===== config.mk =====
export PLATFORM = ihp-sg13g2
export DESIGN_NAME = output_blk
export DESIGN_NICKNAME = d
export VERILOG_FILES = /design/src/rtl/output_blk.sv
export SDC_FILE = /design/constraint.sdc
export NUM_CORES = 1
export LEC_CHECK = 0
export BUFFER_PORTS_ARGS = -buffer_cell sg13g2_buf_2
export CAP_MARGIN = 20
export CORE_ASPECT_RATIO = 1.75
export CORE_UTILIZATION = 50
export CTS_CLUSTER_DIAMETER = 200
export CTS_CLUSTER_SIZE = 8
export DETAILED_ROUTE_END_ITERATION = 7
export PLACE_DENSITY = 0.71
export SETUP_SLACK_MARGIN = 0.2
export SLEW_MARGIN = 20
export SYNTH_ARGS = -nofsm -noshare
export SYNTH_HDL_FRONTEND = slang
export SYNTH_SLANG_ARGS = --single-unit

===== constraint.sdc =====
create_clock -name clk -period 1.6 [get_ports clk]
set_clock_uncertainty 0.1 [all_clocks]
set_input_delay 0.16 -clock clk [delete_from_list [all_inputs] [get_ports clk]]
set_output_delay 0.16 -clock clk [all_outputs]
set_load 0.005 [all_outputs]

===== src/rtl/output_blk.sv =====
// output_blk: transmit-side host link. Result bytes from the core are queued
// in a small FIFO and serialised onto a UART line as 8N1 frames, with
// back-to-back frames sent without an idle gap.
module output_blk #(
  parameter int CLK_FREQ = 100_000_000,
  parameter int BAUD     = 100_000,
  parameter int DEPTH    = 16
) (
  input  logic       clk,
  input  logic       rst,
  input  logic [7:0] in,
  input  logic       wr,
  output logic       tx,
  output logic       full,
  output logic       busy
);

  localparam int CLKS_PER_BIT = CLK_FREQ / BAUD;
  localparam int BW           = $clog2(CLKS_PER_BIT);
  localparam int PW           = $clog2(DEPTH);
  localparam int CW           = PW + 1;

  localparam logic [BW-1:0] BIT_LAST   = BW'(CLKS_PER_BIT - 1);
  localparam logic [CW-1:0] COUNT_FULL = CW'(DEPTH);

  localparam logic [1:0] S_IDLE  = 2'd0;
  localparam logic [1:0] S_START = 2'd1;
  localparam logic [1:0] S_DATA  = 2'd2;
  localparam logic [1:0] S_STOP  = 2'd3;

  logic [7:0]    mem [DEPTH];
  logic [PW-1:0] wr_ptr;
  logic [PW-1:0] rd_ptr;
  logic [CW-1:0] count;

  logic [1:0]    state;
  logic [BW-1:0] baud_cnt;
  logic [2:0]    bit_idx;
  logic [7:0]    shift;

  logic wr_en;
  logic pop;
  logic bit_end;

  // A write is dropped while full, even if a pop happens in the same cycle.
  assign wr_en   = wr && !full;
  // The head byte leaves the FIFO in the first cycle of the start bit; the
  // baud counter is only zero there once inside START.
  assign pop     = (state == S_START) && (baud_cnt == '0);
  assign bit_end = (baud_cnt == BIT_LAST);

  assign full = (count == COUNT_FULL);
  assign busy = (state != S_IDLE) || (count != '0);

  // FIFO storage write port.
  // NOTE: the storage array has no reset; count and pointers alone define
  // which entries are valid, so clearing it would only cost logic.
  always_ff @(posedge clk) begin
    if (wr_en) begin
      mem[wr_ptr] <= in;
    end
  end

  // FIFO pointers and occupancy; simultaneous push and pop leave count as is.
  // NOTE: sequential state uses non-blocking assignments so every register
  // samples the pre-edge values of the others, independent of block order.
  always_ff @(posedge clk) begin
    if (rst) begin
      wr_ptr <= '0;
      rd_ptr <= '0;
      count  <= '0;
    end else begin
      if (wr_en) begin
        wr_ptr <= wr_ptr + 1'b1;
      end
      if (pop) begin
        rd_ptr <= rd_ptr + 1'b1;
      end
      case ({wr_en, pop})
        2'b10:   count <= count + 1'b1;
        2'b01:   count <= count - 1'b1;
        default: count <= count;
      endcase
    end
  end

  // Frame sequencer: start bit, eight data bits LSB first, stop bit. tx is
  // registered and loaded on the same edge as each state/bit change.
  always_ff @(posedge clk) begin
    if (rst) begin
      state    <= S_IDLE;
      baud_cnt <= '0;
      bit_idx  <= '0;
      shift    <= '0;
      tx       <= 1'b1;
    end else begin
      case (state)
        S_IDLE: begin
          tx <= 1'b1;
          if (count != '0) begin
            state    <= S_START;
            baud_cnt <= '0;
            bit_idx  <= '0;
            tx       <= 1'b0;
          end
        end

        S_START: begin
          // The popped byte is captured here, well before the first data
          // bit needs it, so later writes cannot disturb it.
          if (pop) begin
            shift <= mem[rd_ptr];
          end
          if (bit_end) begin
            baud_cnt <= '0;
            state    <= S_DATA;
            tx       <= shift[0];
          end else begin
            baud_cnt <= baud_cnt + 1'b1;
          end
        end

        S_DATA: begin
          if (bit_end) begin
            baud_cnt <= '0;
            if (bit_idx == 3'd7) begin
              state <= S_STOP;
              tx    <= 1'b1;
            end else begin
              bit_idx <= bit_idx + 1'b1;
              shift   <= shift >> 1;
              tx      <= shift[1];
            end
          end else begin
            baud_cnt <= baud_cnt + 1'b1;
          end
        end

        S_STOP: begin
          if (bit_end) begin
            baud_cnt <= '0;
            if (count != '0) begin
              // Chain straight into the next frame with no idle cycle.
              state   <= S_START;
              bit_idx <= '0;
              tx      <= 1'b0;
            end else begin
              state <= S_IDLE;
              tx    <= 1'b1;
            end
          end else begin
            baud_cnt <= baud_cnt + 1'b1;
          end
        end

        default: begin
          state <= S_IDLE;
          tx    <= 1'b1;
        end
      endcase
    end
  end

endmodule


==> results.md, run 1 <==
* Tapcells at 0
* Gr usage total at 0.0839
* Setup WS pre-CTS at -253 ps
* Yosys reg bits at between 150 and 200
* Drt via density at 5.96
* Wire length on Metal3 at 9.22 mm
* Worst-Margin Slew at 628 ps
* Worst Reg-to-Reg Cells at 10
* Leak at 814 nW
* Post-synth cell types at 34
* Clock buffer count from CTS at 49
* Final weighted congestion in routability-driven placement at 0.448
* Final-report setup violation count at 0
* Clock Root Buffer: buf_8
* Fmax at 0.691 GHz
* Initial Util at 0.506
* Worst-path clk slew at 30 ps
* Ant. Diodes at 0
* Worst vdd ir at 11.9 mV
* Hold EP: mem[11][5]
* Layout Nets at 957
* Row cnt at 60
* Pwr dens at about 730 nW/um^2
* Area leader, netlist: dfrbpq_1
* Worst r2r dst: mem[9][7]
* Initial antenna violation count at 0
* Avg Inst Size Synth at between 20 and 25 sq um
* Post-Syn Area at 14900 sq um
* Die height at 264 um
* Final min period at 1450 ps
* CP arrival at 1190 ps
* Metal2 WL at ~16 mm
* DR WL Metal4 at between 1 and 1.5 mm
* Cell count after synthesis at ~650
* Max-fanout violation count at 1
* First-pass GRT wire length at 41.1 mm
* Violated checks: max-fanout violations
* RSZ-0062 raised after global routing: yes
* Critical R2R Launch: count[0]
* Hold Crit Depth at 3
* Clock sinks at 169
* Drt initial violations at 300
* Final Hold Vio Count at 0
* Synth area leaders: dfrbpq_1 55%, mux2_1 17%, mux4_1 7.4%
* Area Growth Syn to Fin at 26.0%
* Die area at 43700 sq um
* Vias in the first global route at around 6000
* I/O Buffers at 13
* Worst slew margin at 0.750
* Setup CP Type: flop to output port
* Die width at roughly 170 um
* Area of the multi-input gates at 6100 sq um
* Yosys warns at 1
* Fillers at approximately 1300
* Finished Layout Cells at about 950
* DRC at 0
* Clk Latency, worst-skew pair at 370 ps
* R2r setup slk at ~160 ps
* Seq/Total Area, Yosys at 0.554
* Startpoint Class: flop
* Core Box Area at 29500 sq um
* Hold WC Path Type: input port to flop
* HP Start: in[5]
* Crit path from: count[0]
* First drt pass iteration count at 4
* DP Cell Count at about 850
* Largest net degree at the start of global routing at 17
* Antenna-violating nets left at 0
* Top cell type's share of synthesized area at 0.554
* CP max FO at 4
* Maximum clock path buffer count at 3
* Slew Viols, Final at 0
* Status: finished with violations
* Detailed-route via count at 5684
* Max_cap viols at 0
* H-tree levels at 5
* Global route overflow at 0
* Register area at 8290 sq um
* Crit end category: output port
* CP Data Required Time at 1340 ps
* CTS tree: done
* WL final at between 20 and 30 mm
* Drt wl/cell at between 20 and 30 um
* Share of cells above drive strength 1 at 0.157
* Final worst-path cycle share at 0.905
* I/O Pins at 14
* Final WS setup at ~150 ps
* Dpl hpwl at roughly 20 mm
state kept, by name, indices dropped and copies added, names as in the netlist, named ones only:
register,cells
state,2
rd_ptr,4
bit_idx,3
mem,128
baud_cnt,10
wr_ptr,4
tx,1
shift,8
count,5
critical path: stages, from the launching register on:
cell	delay, ps
dfrbpq_2	180
nor4_2	160
buf_2	130
buf_1	70
and3_2	170
inv_4	40
buf_8	70
report_power, final:
group | internal, mW | switching, mW
clock network | 2.98 | 1.37
logic | 1.28 | 1.09
registers | 6.68 | 0.270
total | 10.9 | 2.73
layer usage:
metal,GRT usage,part of all wire,vias to the layer above
Metal1,-,-,2905
Metal2,0.249,0.61,2629
Metal3,0.102,0.34,148
Metal4,0.00400,0.044,2
Metal5,0,0.00015,-
area by class of cell:
class	count	area share
Inverter	11	0.00347
Timing Repair Buffer	141	0.0836
Tie cell	169	0.0652
Clock inverter	9	0.00260
Multi-Input combinational cell	405	0.324
Sequential cell	169	0.441
Clock buffer	49	0.0800
synth_stat cells:
cell type  instances
a21oi_1           10
nand3b_1           5
mux4_1            29
or2_1              4
a21o_1             6
and2_1             8
nor3_1            13
tiehi              1
or3_2              1
buf_8              1
o21ai_1           17
xor2_1            10
inv_1             11
and3_1             1
dfrbpq_1         169
buf_2             10
buf_4              6
nand4_1            8
and4_1             3
nand3_1           10
nor2b_1           12
mux2_1           144
nand2b_1           9
nor4_1             6
xnor2_1            9
a22oi_1            7
or3_1              3
a221oi_1           6
buf_1             50
nor4_2             3
buf_16             1
mux2_2             1
nand2_1           24
nor2_1            56
how the worst max path moves through the flow:
stage                            end
after floorplan             shift[6]
after global placement    mem[12][5]
after detailed placement  mem[12][6]
after CTS                       busy
after global routing        count[2]
final                           busy
cell usage in the layout (no fill, tap or decap), types with 9 or more instances in the layout:
cell        n
tiehi     169
dfrbpq_1  161
mux2_1    144
buf_1      74
nor2_1     52
buf_8      51
mux4_1     29
buf_2      26
inv_1      19
nand2_1    17
o21ai_1    17
buf_16     17
buf_4      16
nor2b_1    11
nor3_1     10
nand3_1    10
xor2_1     10
xnor2_1     9
stage by stage:
| stage | hold slack, ps | setup TNS, ps | cell area [sq um] | power, mW | utilization |
|---|---|---|---|---|---|
| final | 57.6 | 0 | 18800 | 13.7 | 0.638 |
| after CTS | 29.2 | 0 | 18400 | 13.5 | 0.624 |
| after global placement | 189 | -1830 | 16400 | 8.89 | 0.557 |
| after global routing | 33.9 | 0 | 18800 | 14.2 | 0.638 |
| after detailed placement | 198 | -2130 | 16400 | 8.97 | 0.557 |
| after floorplan | 174 | 0 | 16200 | 8.46 | - |
timing repair:
| action | in CTS | in global routing |
|---|---|---|
| setup buffers | 17 | 21 |
| endpoints found under the hold margin | 20 | 0 |
| gates resized for setup | 37 | 40 |
| setup endpoints to repair | 133 | 113 |
| pin swaps | 11 | 19 |
| hold buffers | 6 | 0 |
| cloned | 0 | 0 |
cell families after synthesis:
| family | Yosys count | synth area share |
|---|---|---|
| mux | 174 | 0.250 |
| flops | 169 | 0.554 |
| simple gates | 166 | 0.0990 |
| buf+inv | 79 | 0.0448 |
| compound gates | 46 | 0.0324 |
| xor+xnor | 19 | 0.0185 |
| other cells | 1 | 0.000486 |
(Power assumes the default switching activity.)
==> inputs of run 2 (changes only) <==
--- a/config.mk
+++ b/config.mk
@@ -8,11 +8,11 @@
 export BUFFER_PORTS_ARGS = -buffer_cell sg13g2_buf_2
 export CAP_MARGIN = 20
 export CORE_ASPECT_RATIO = 1.75
-export CORE_UTILIZATION = 50
+export CORE_UTILIZATION = 45
 export CTS_CLUSTER_DIAMETER = 200
 export CTS_CLUSTER_SIZE = 8
 export DETAILED_ROUTE_END_ITERATION = 7
-export PLACE_DENSITY = 0.71
+export PLACE_DENSITY = 0.65
 export SETUP_SLACK_MARGIN = 0.2
 export SLEW_MARGIN = 20
 export SYNTH_ARGS = -nofsm -noshare
==> run 2 against run 1 <==
Effect of this change: the flow finishes with violations (max-fanout violations, negative setup slack); power rose by 0.34%; first-iteration DRC count fell by 4.0%; via count fell by 0.70%; fmax fell by 11%; sequential cell count did not move; largest power group unchanged; highest routed layer unchanged.
==> results.md, run 2 (synthesized netlist as in run 1, its figures left out) <==
* Status: finished with violations
* Violated checks: max-fanout violations, negative setup slack
* Die width at 173 um
* Global route overflow at 0
* Die height at 276 um
* Clock buffer count from CTS at 49
* Initial antenna violation count at 0
* Clk Latency, worst-skew pair at 370 ps
* Fmax at between 0.6 and 0.7 GHz
* Clock sinks at about 170
* CTS tree: done
* Dpl hpwl at 19.3 mm
* Drt via density at 5.87
* Worst-path clk slew at 30 ps
* Area Growth Syn to Fin at 27.3%
* Tapcells at 0
* Drt wl/cell at 27.9 um
* Leak at 997 nW
* Finished Layout Cells at 961
* Sw Share at 0.201
* Final min period at 1620 ps
* Final weighted congestion in routability-driven placement at 0.445
* Core Box Area at ~33000 sq um
* I/O Pins at 14
* Initial Util at 0.457
* Final-report setup violation count at 4
* Placed Area at 16300 sq um
* Biggest register: mem
* DR WL Metal4 at 857 um
* Crit end category: flop
* Max_cap viols at 0
* Top sig layer: Metal5
* Startpoint Class: flop
* Final worst-path cycle share at 1.02
* Worst-Margin Slew at 269 ps
* Row cnt at 63
* Antenna-violating nets left at 0
* WL final at 26.8 mm
* CP Data Required Time at 1750 ps
* Commonest non-fill, non-tap cells in the layout: 169 x tiehi, 160 x dfrbpq_1, 144 x mux2_1
* Slew Viols, Final at 0
* Clock power frac at 0.318
* Pwr dens at 721 nW/um^2
* Drt initial violations at about 290
* Internal at 11.0 mW
* Metal2 WL at 16.6 mm
* DP Cell Count at 839
* Largest net degree at the start of global routing at 17
* Maximum clock path buffer count at 3
* Setup CP Type: flop to flop
* Detailed-route via count at ~5600
* First-pass GRT wire length at ~42 mm
* Most common cell after layout, fill and taps aside: tiehi
* CP max FO at 5
* Max reg flops at 128
* Wire length on Metal3 at 9.37 mm
* HP Start: in[1]
* DRC at 0
* Worst slew margin at 0.893
* Top flop regs: mem: 128 flops, baud_cnt: 10 flops, shift: 8 flops
* Critical R2R Launch: count[1]
* Share of power burned in registers at 0.508
* Final Hold Vio Count at 0
* Sw Pwr at 2.75 mW
* Crit path from: count[1]
* Hold Slack at around 54 ps
* Ant. Diodes at 0
* RSZ-0062 raised after global routing: yes
* Final WS setup at -24.3 ps
* H-tree levels at 5
* Gr usage total at 0.0773
* Combinational power share at 0.175
* I/O Buffers at 13
* Max-fanout violation count at 1
* CP arrival at between 1500 and 2000 ps
* Design Area, Final at 19000 sq um
* Hold WC Path Type: input port to flop
* Share of cells above drive strength 1 at 0.173
* Vias in the first global route at 5917
* Worst vdd ir at 5.58 mV
* Die area at 47700 sq um
* Setup WS pre-CTS at 24.8 ps
* First drt pass iteration count at 4
* Layout Nets at 965
* Fillers at between 1500 and 2000
* Clock Root Buffer: buf_8
## run 2: cell types whose count changed in the layout (fill, tap and decap cells not counted), sizes merged
cell,before,now
buf,184,192
## run 2: power by group through the flow
| stage | sequential (mW) | combinational, mW | clock, mW |
|---|---|---|---|
| finish | 6.96 | 2.39 | 4.36 |
| global route | 7.01 | 2.61 | 4.59 |
| CTS | 6.96 | 2.14 | 4.40 |
| detailed placement | 7.01 | 1.94 | 0 |
| global placement | 6.98 | 1.90 | 0 |
| floorplan | 6.87 | 1.60 | 0 |
## run 2: per-layer routing
layer / vias up / global-route usage
Metal1: 2936 / -
Metal2: 2593 / 0.218
Metal3: 112 / 0.0995
Metal4: 3 / 0.00284
Metal5: - / 0
## run 2: worst paths after layout
kind	slack [ps]	endpoint	cells past startpoint
max	-20	mem[14][0]	11
min	50	mem[14][1]	3
max reg2reg	-20	mem[14][0]	11
min reg2reg	200	shift[5]	2
## run 2: area by class of cell
cell class                      instances  area [sq um]  share of cell area
Clock buffer                           49          1500              0.0791
Clock inverter                          9          49.0             0.00258
Inverter                               11          65.3             0.00344
Multi-Input combinational cell        405          6170               0.325
Sequential cell                       169          8300               0.437
Tie cell                              169          1230              0.0645
Timing Repair Buffer                  149          1690              0.0890
## run 2: what timing repair did
action,CTS,global route
resized for setup,64,38
endpoints found under the setup margin,147,156
setup buffers,42,16
hold buffers,6,0
pin swaps,17,34
hold endpoints to repair,20,0
## run 2: per-stage QoR
stage | utilization | setup TNS, ps | power (mW)
6_report | 0.581 | -66.3 | 13.7
3_5_place_dp | 0.500 | 0 | 8.94
2_1_floorplan | - | 0 | 8.46
3_3_place_gp | 0.500 | 0 | 8.88
5_1_grt | 0.581 | -3710 | 14.2
4_1_cts | 0.571 | 0 | 13.5
## run 2: worst max-delay path, stage by stage, from the launching register on
cell and delay [ps]:
dfrbpq_2 190, nor4_2 50, buf_1 70, buf_1 60, buf_1 70, buf_2 80, buf_1 70, a21o_2 190
buf_1 100, nor4_2 190, buf_2 170, mux2_1 170
==> inputs of run 3 (changes only) <==
--- a/config.mk
+++ b/config.mk
@@ -8,13 +8,13 @@
 export BUFFER_PORTS_ARGS = -buffer_cell sg13g2_buf_2
 export CAP_MARGIN = 20
 export CORE_ASPECT_RATIO = 1.75
-export CORE_UTILIZATION = 45
+export CORE_UTILIZATION = 37
 export CTS_CLUSTER_DIAMETER = 200
 export CTS_CLUSTER_SIZE = 8
 export DETAILED_ROUTE_END_ITERATION = 7
-export PLACE_DENSITY = 0.65
+export PLACE_DENSITY_LB_ADDON = 0.08
 export SETUP_SLACK_MARGIN = 0.2
-export SLEW_MARGIN = 20
+export SLEW_MARGIN = 0
 export SYNTH_ARGS = -nofsm -noshare
 export SYNTH_HDL_FRONTEND = slang
 export SYNTH_SLANG_ARGS = --single-unit
==> run 3 against run 2 <==
Effect of this change: largest power group unchanged; critical path depth decreased by 2; core utilization decreased by 9.1 points; the flow finishes with violations (max-fanout violations); sequential power about the same; sequential cell count unchanged; final cell count increased by 2.2%; die area increased by 18%; combinational power increased by 6%; global-route usage decreased by 0.69 points.
==> results.md, run 3 (synthesized netlist as in run 1, its figures left out) <==
* Worst vdd ir at 6.10 mV
* Startpoint Class: flop
* Top flop regs: mem: 128 flops, baud_cnt: 10 flops, shift: 8 flops
* Drt initial violations at 341
* I/O Pins at 14
* Die area at between 50000 and 60000 sq um
* Worst-Margin Slew at 246 ps
* Clock buffer count from CTS at roughly 50
* H-tree levels at 5
* Worst-path clk slew at around 30 ps
* Die width at 187 um
* Area Growth Syn to Fin at 29.5%
* Drt wl/cell at 29.2 um
* WL final at 28.7 mm
* Largest net degree at the start of global routing at 17
* RSZ-0062 raised after global routing: yes
* HP Start: in[3]
* Critical R2R Launch: baud_cnt[5]
* Max_cap viols at 0
* Layout Nets at a little under 1000
* Tot Pwr at 13.9 mW
* Maximum clock path buffer count at 3
* First-pass GRT wire length at roughly 44 mm
* Worst slew margin at 0.902
* Fmax at 0.651 GHz
* DP Cell Count at between 800 and 900
* Clock sinks at 169
* CTS tree: done
* Design Area, Final at 19300 sq um
* Status: finished with violations
* Slew Viols, Final at 0
* Final worst-path cycle share at 0.960
* Max-fanout violation count at 1
* First drt pass iteration count at 4
* Placed Area at 16700 sq um
* CP max FO at 4
* CP Data Required Time at 1730 ps
* Dpl hpwl at 21.1 mm
* Row cnt at between 60 and 70
* Gr usage total at 0.0704
* Global route overflow at 0
* Crit path from: baud_cnt[5]
* Drt via density at approximately 5.7
* Initial antenna violation count at 0
* Fillers at 2227
* Ant. Diodes at 0
* Initial Util at 0.379
* Clock Root Buffer: buf_8
* Violated checks: max-fanout violations
* Pwr dens at 717 nW/um^2
* Setup CP Type: flop to flop
* Hold WC Path Type: input port to flop
* Register area at 8300 sq um
* Detailed-route via count at 5618
* Tapcells at 0
* Vias in the first global route at just over 6000
* Area of the multi-input gates at 6150 sq um
* Most common cell after layout, fill and taps aside: tiehi
* Share of cells above drive strength 1 at 0.176
* Final-report setup violation count at 0
* Die height at 301 um
* Biggest register: mem
* Final Hold Vio Count at 0
* Leak at 1380 nW
* Commonest non-fill, non-tap cells in the layout: 169 x tiehi, 157 x dfrbpq_1, 144 x mux2_1
* I/O Buffers at 13
* Core Box Area at 39400 sq um
* CP arrival at 1670 ps
* Max reg flops at 128
* DRC at 0
* Final min period at 1540 ps
* Antenna-violating nets left at 0
* Finished Layout Cells at 982
* Clk Latency, worst-skew pair at 380 ps
* Crit end category: flop
* Final weighted congestion in routability-driven placement at 0.460
run 3: cell types whose count changed in the layout (fill, tap and decap cells not counted), moves of 2 or more:
cell / change
nor2b_2: +2
nor2b_1: -2
buf_16: +3
dfrbpq_1: -3
buf_8: +4
dfrbpq_2: +3
buf_1: +13
run 3: area by class of cell:
type | count | area share
multi-input cells | 405 | 0.318
repair buffers | 170 | 0.105
flip-flops and latches | 169 | 0.429
inverters | 11 | 0.00338
clock buffers | 49 | 0.0778
tie cells | 169 | 0.0634
clock inverters | 9 | 0.00253
run 3: worst max-delay path, cell delays in order, from the launching register on:
cell	delay, ps
dfrbpq_2	180
nand4_1	140
buf_1	110
nor4_2	170
buf_1	130
buf_8	80
nand2_2	40
o21ai_1	180
nand3_1	110
a221oi_1	160
run 3: routing by layer:
layer	wire length, um	share of wire	GRT usage	vias to the layer above
Metal1	-	-	-	2965
Metal2	17100	0.59	0.193	2558
Metal3	10700	0.37	0.0967	95
Metal4	927	0.032	0.000852	0
Metal5	0	0	0	-
run 3: power breakdown:
part | internal [mW] | switching (mW)
clock | 2.98 | 1.39
combinational | 1.38 | 1.14
sequential | 6.68 | 0.280
run 3: worst paths after layout:
kind           endpoint  depth (start not counted)  slack [ps]
max reg2reg  bit_idx[2]                          9          60
max          bit_idx[2]                          9          60
min reg2reg    shift[6]                          2         210
min           mem[1][3]                          3          70
run 3: what timing repair did:
| action | 4_1_cts | 5_1_grt |
|---|---|---|
| pin swaps | 25 | 24 |
| hold buffers | 7 | 0 |
| cloned | 0 | 0 |
| gates resized for setup | 44 | 62 |
| setup buffers | 34 | 21 |
| setup endpoints to repair | 131 | 141 |
| hold endpoints to repair | 29 | 0 |
run 3: metrics by stage:
stage	hold WS (ps)	worst slack [ps]	util	TNS, ps
after floorplan	174	66.6	-	0
after global placement	189	-65.6	0.422	-633
after detailed placement	194	-110	0.422	-1050
after CTS	40.3	120	0.476	0
after global routing	59.9	-6.01	0.490	-6.01
final	66.0	63.5	0.490	0
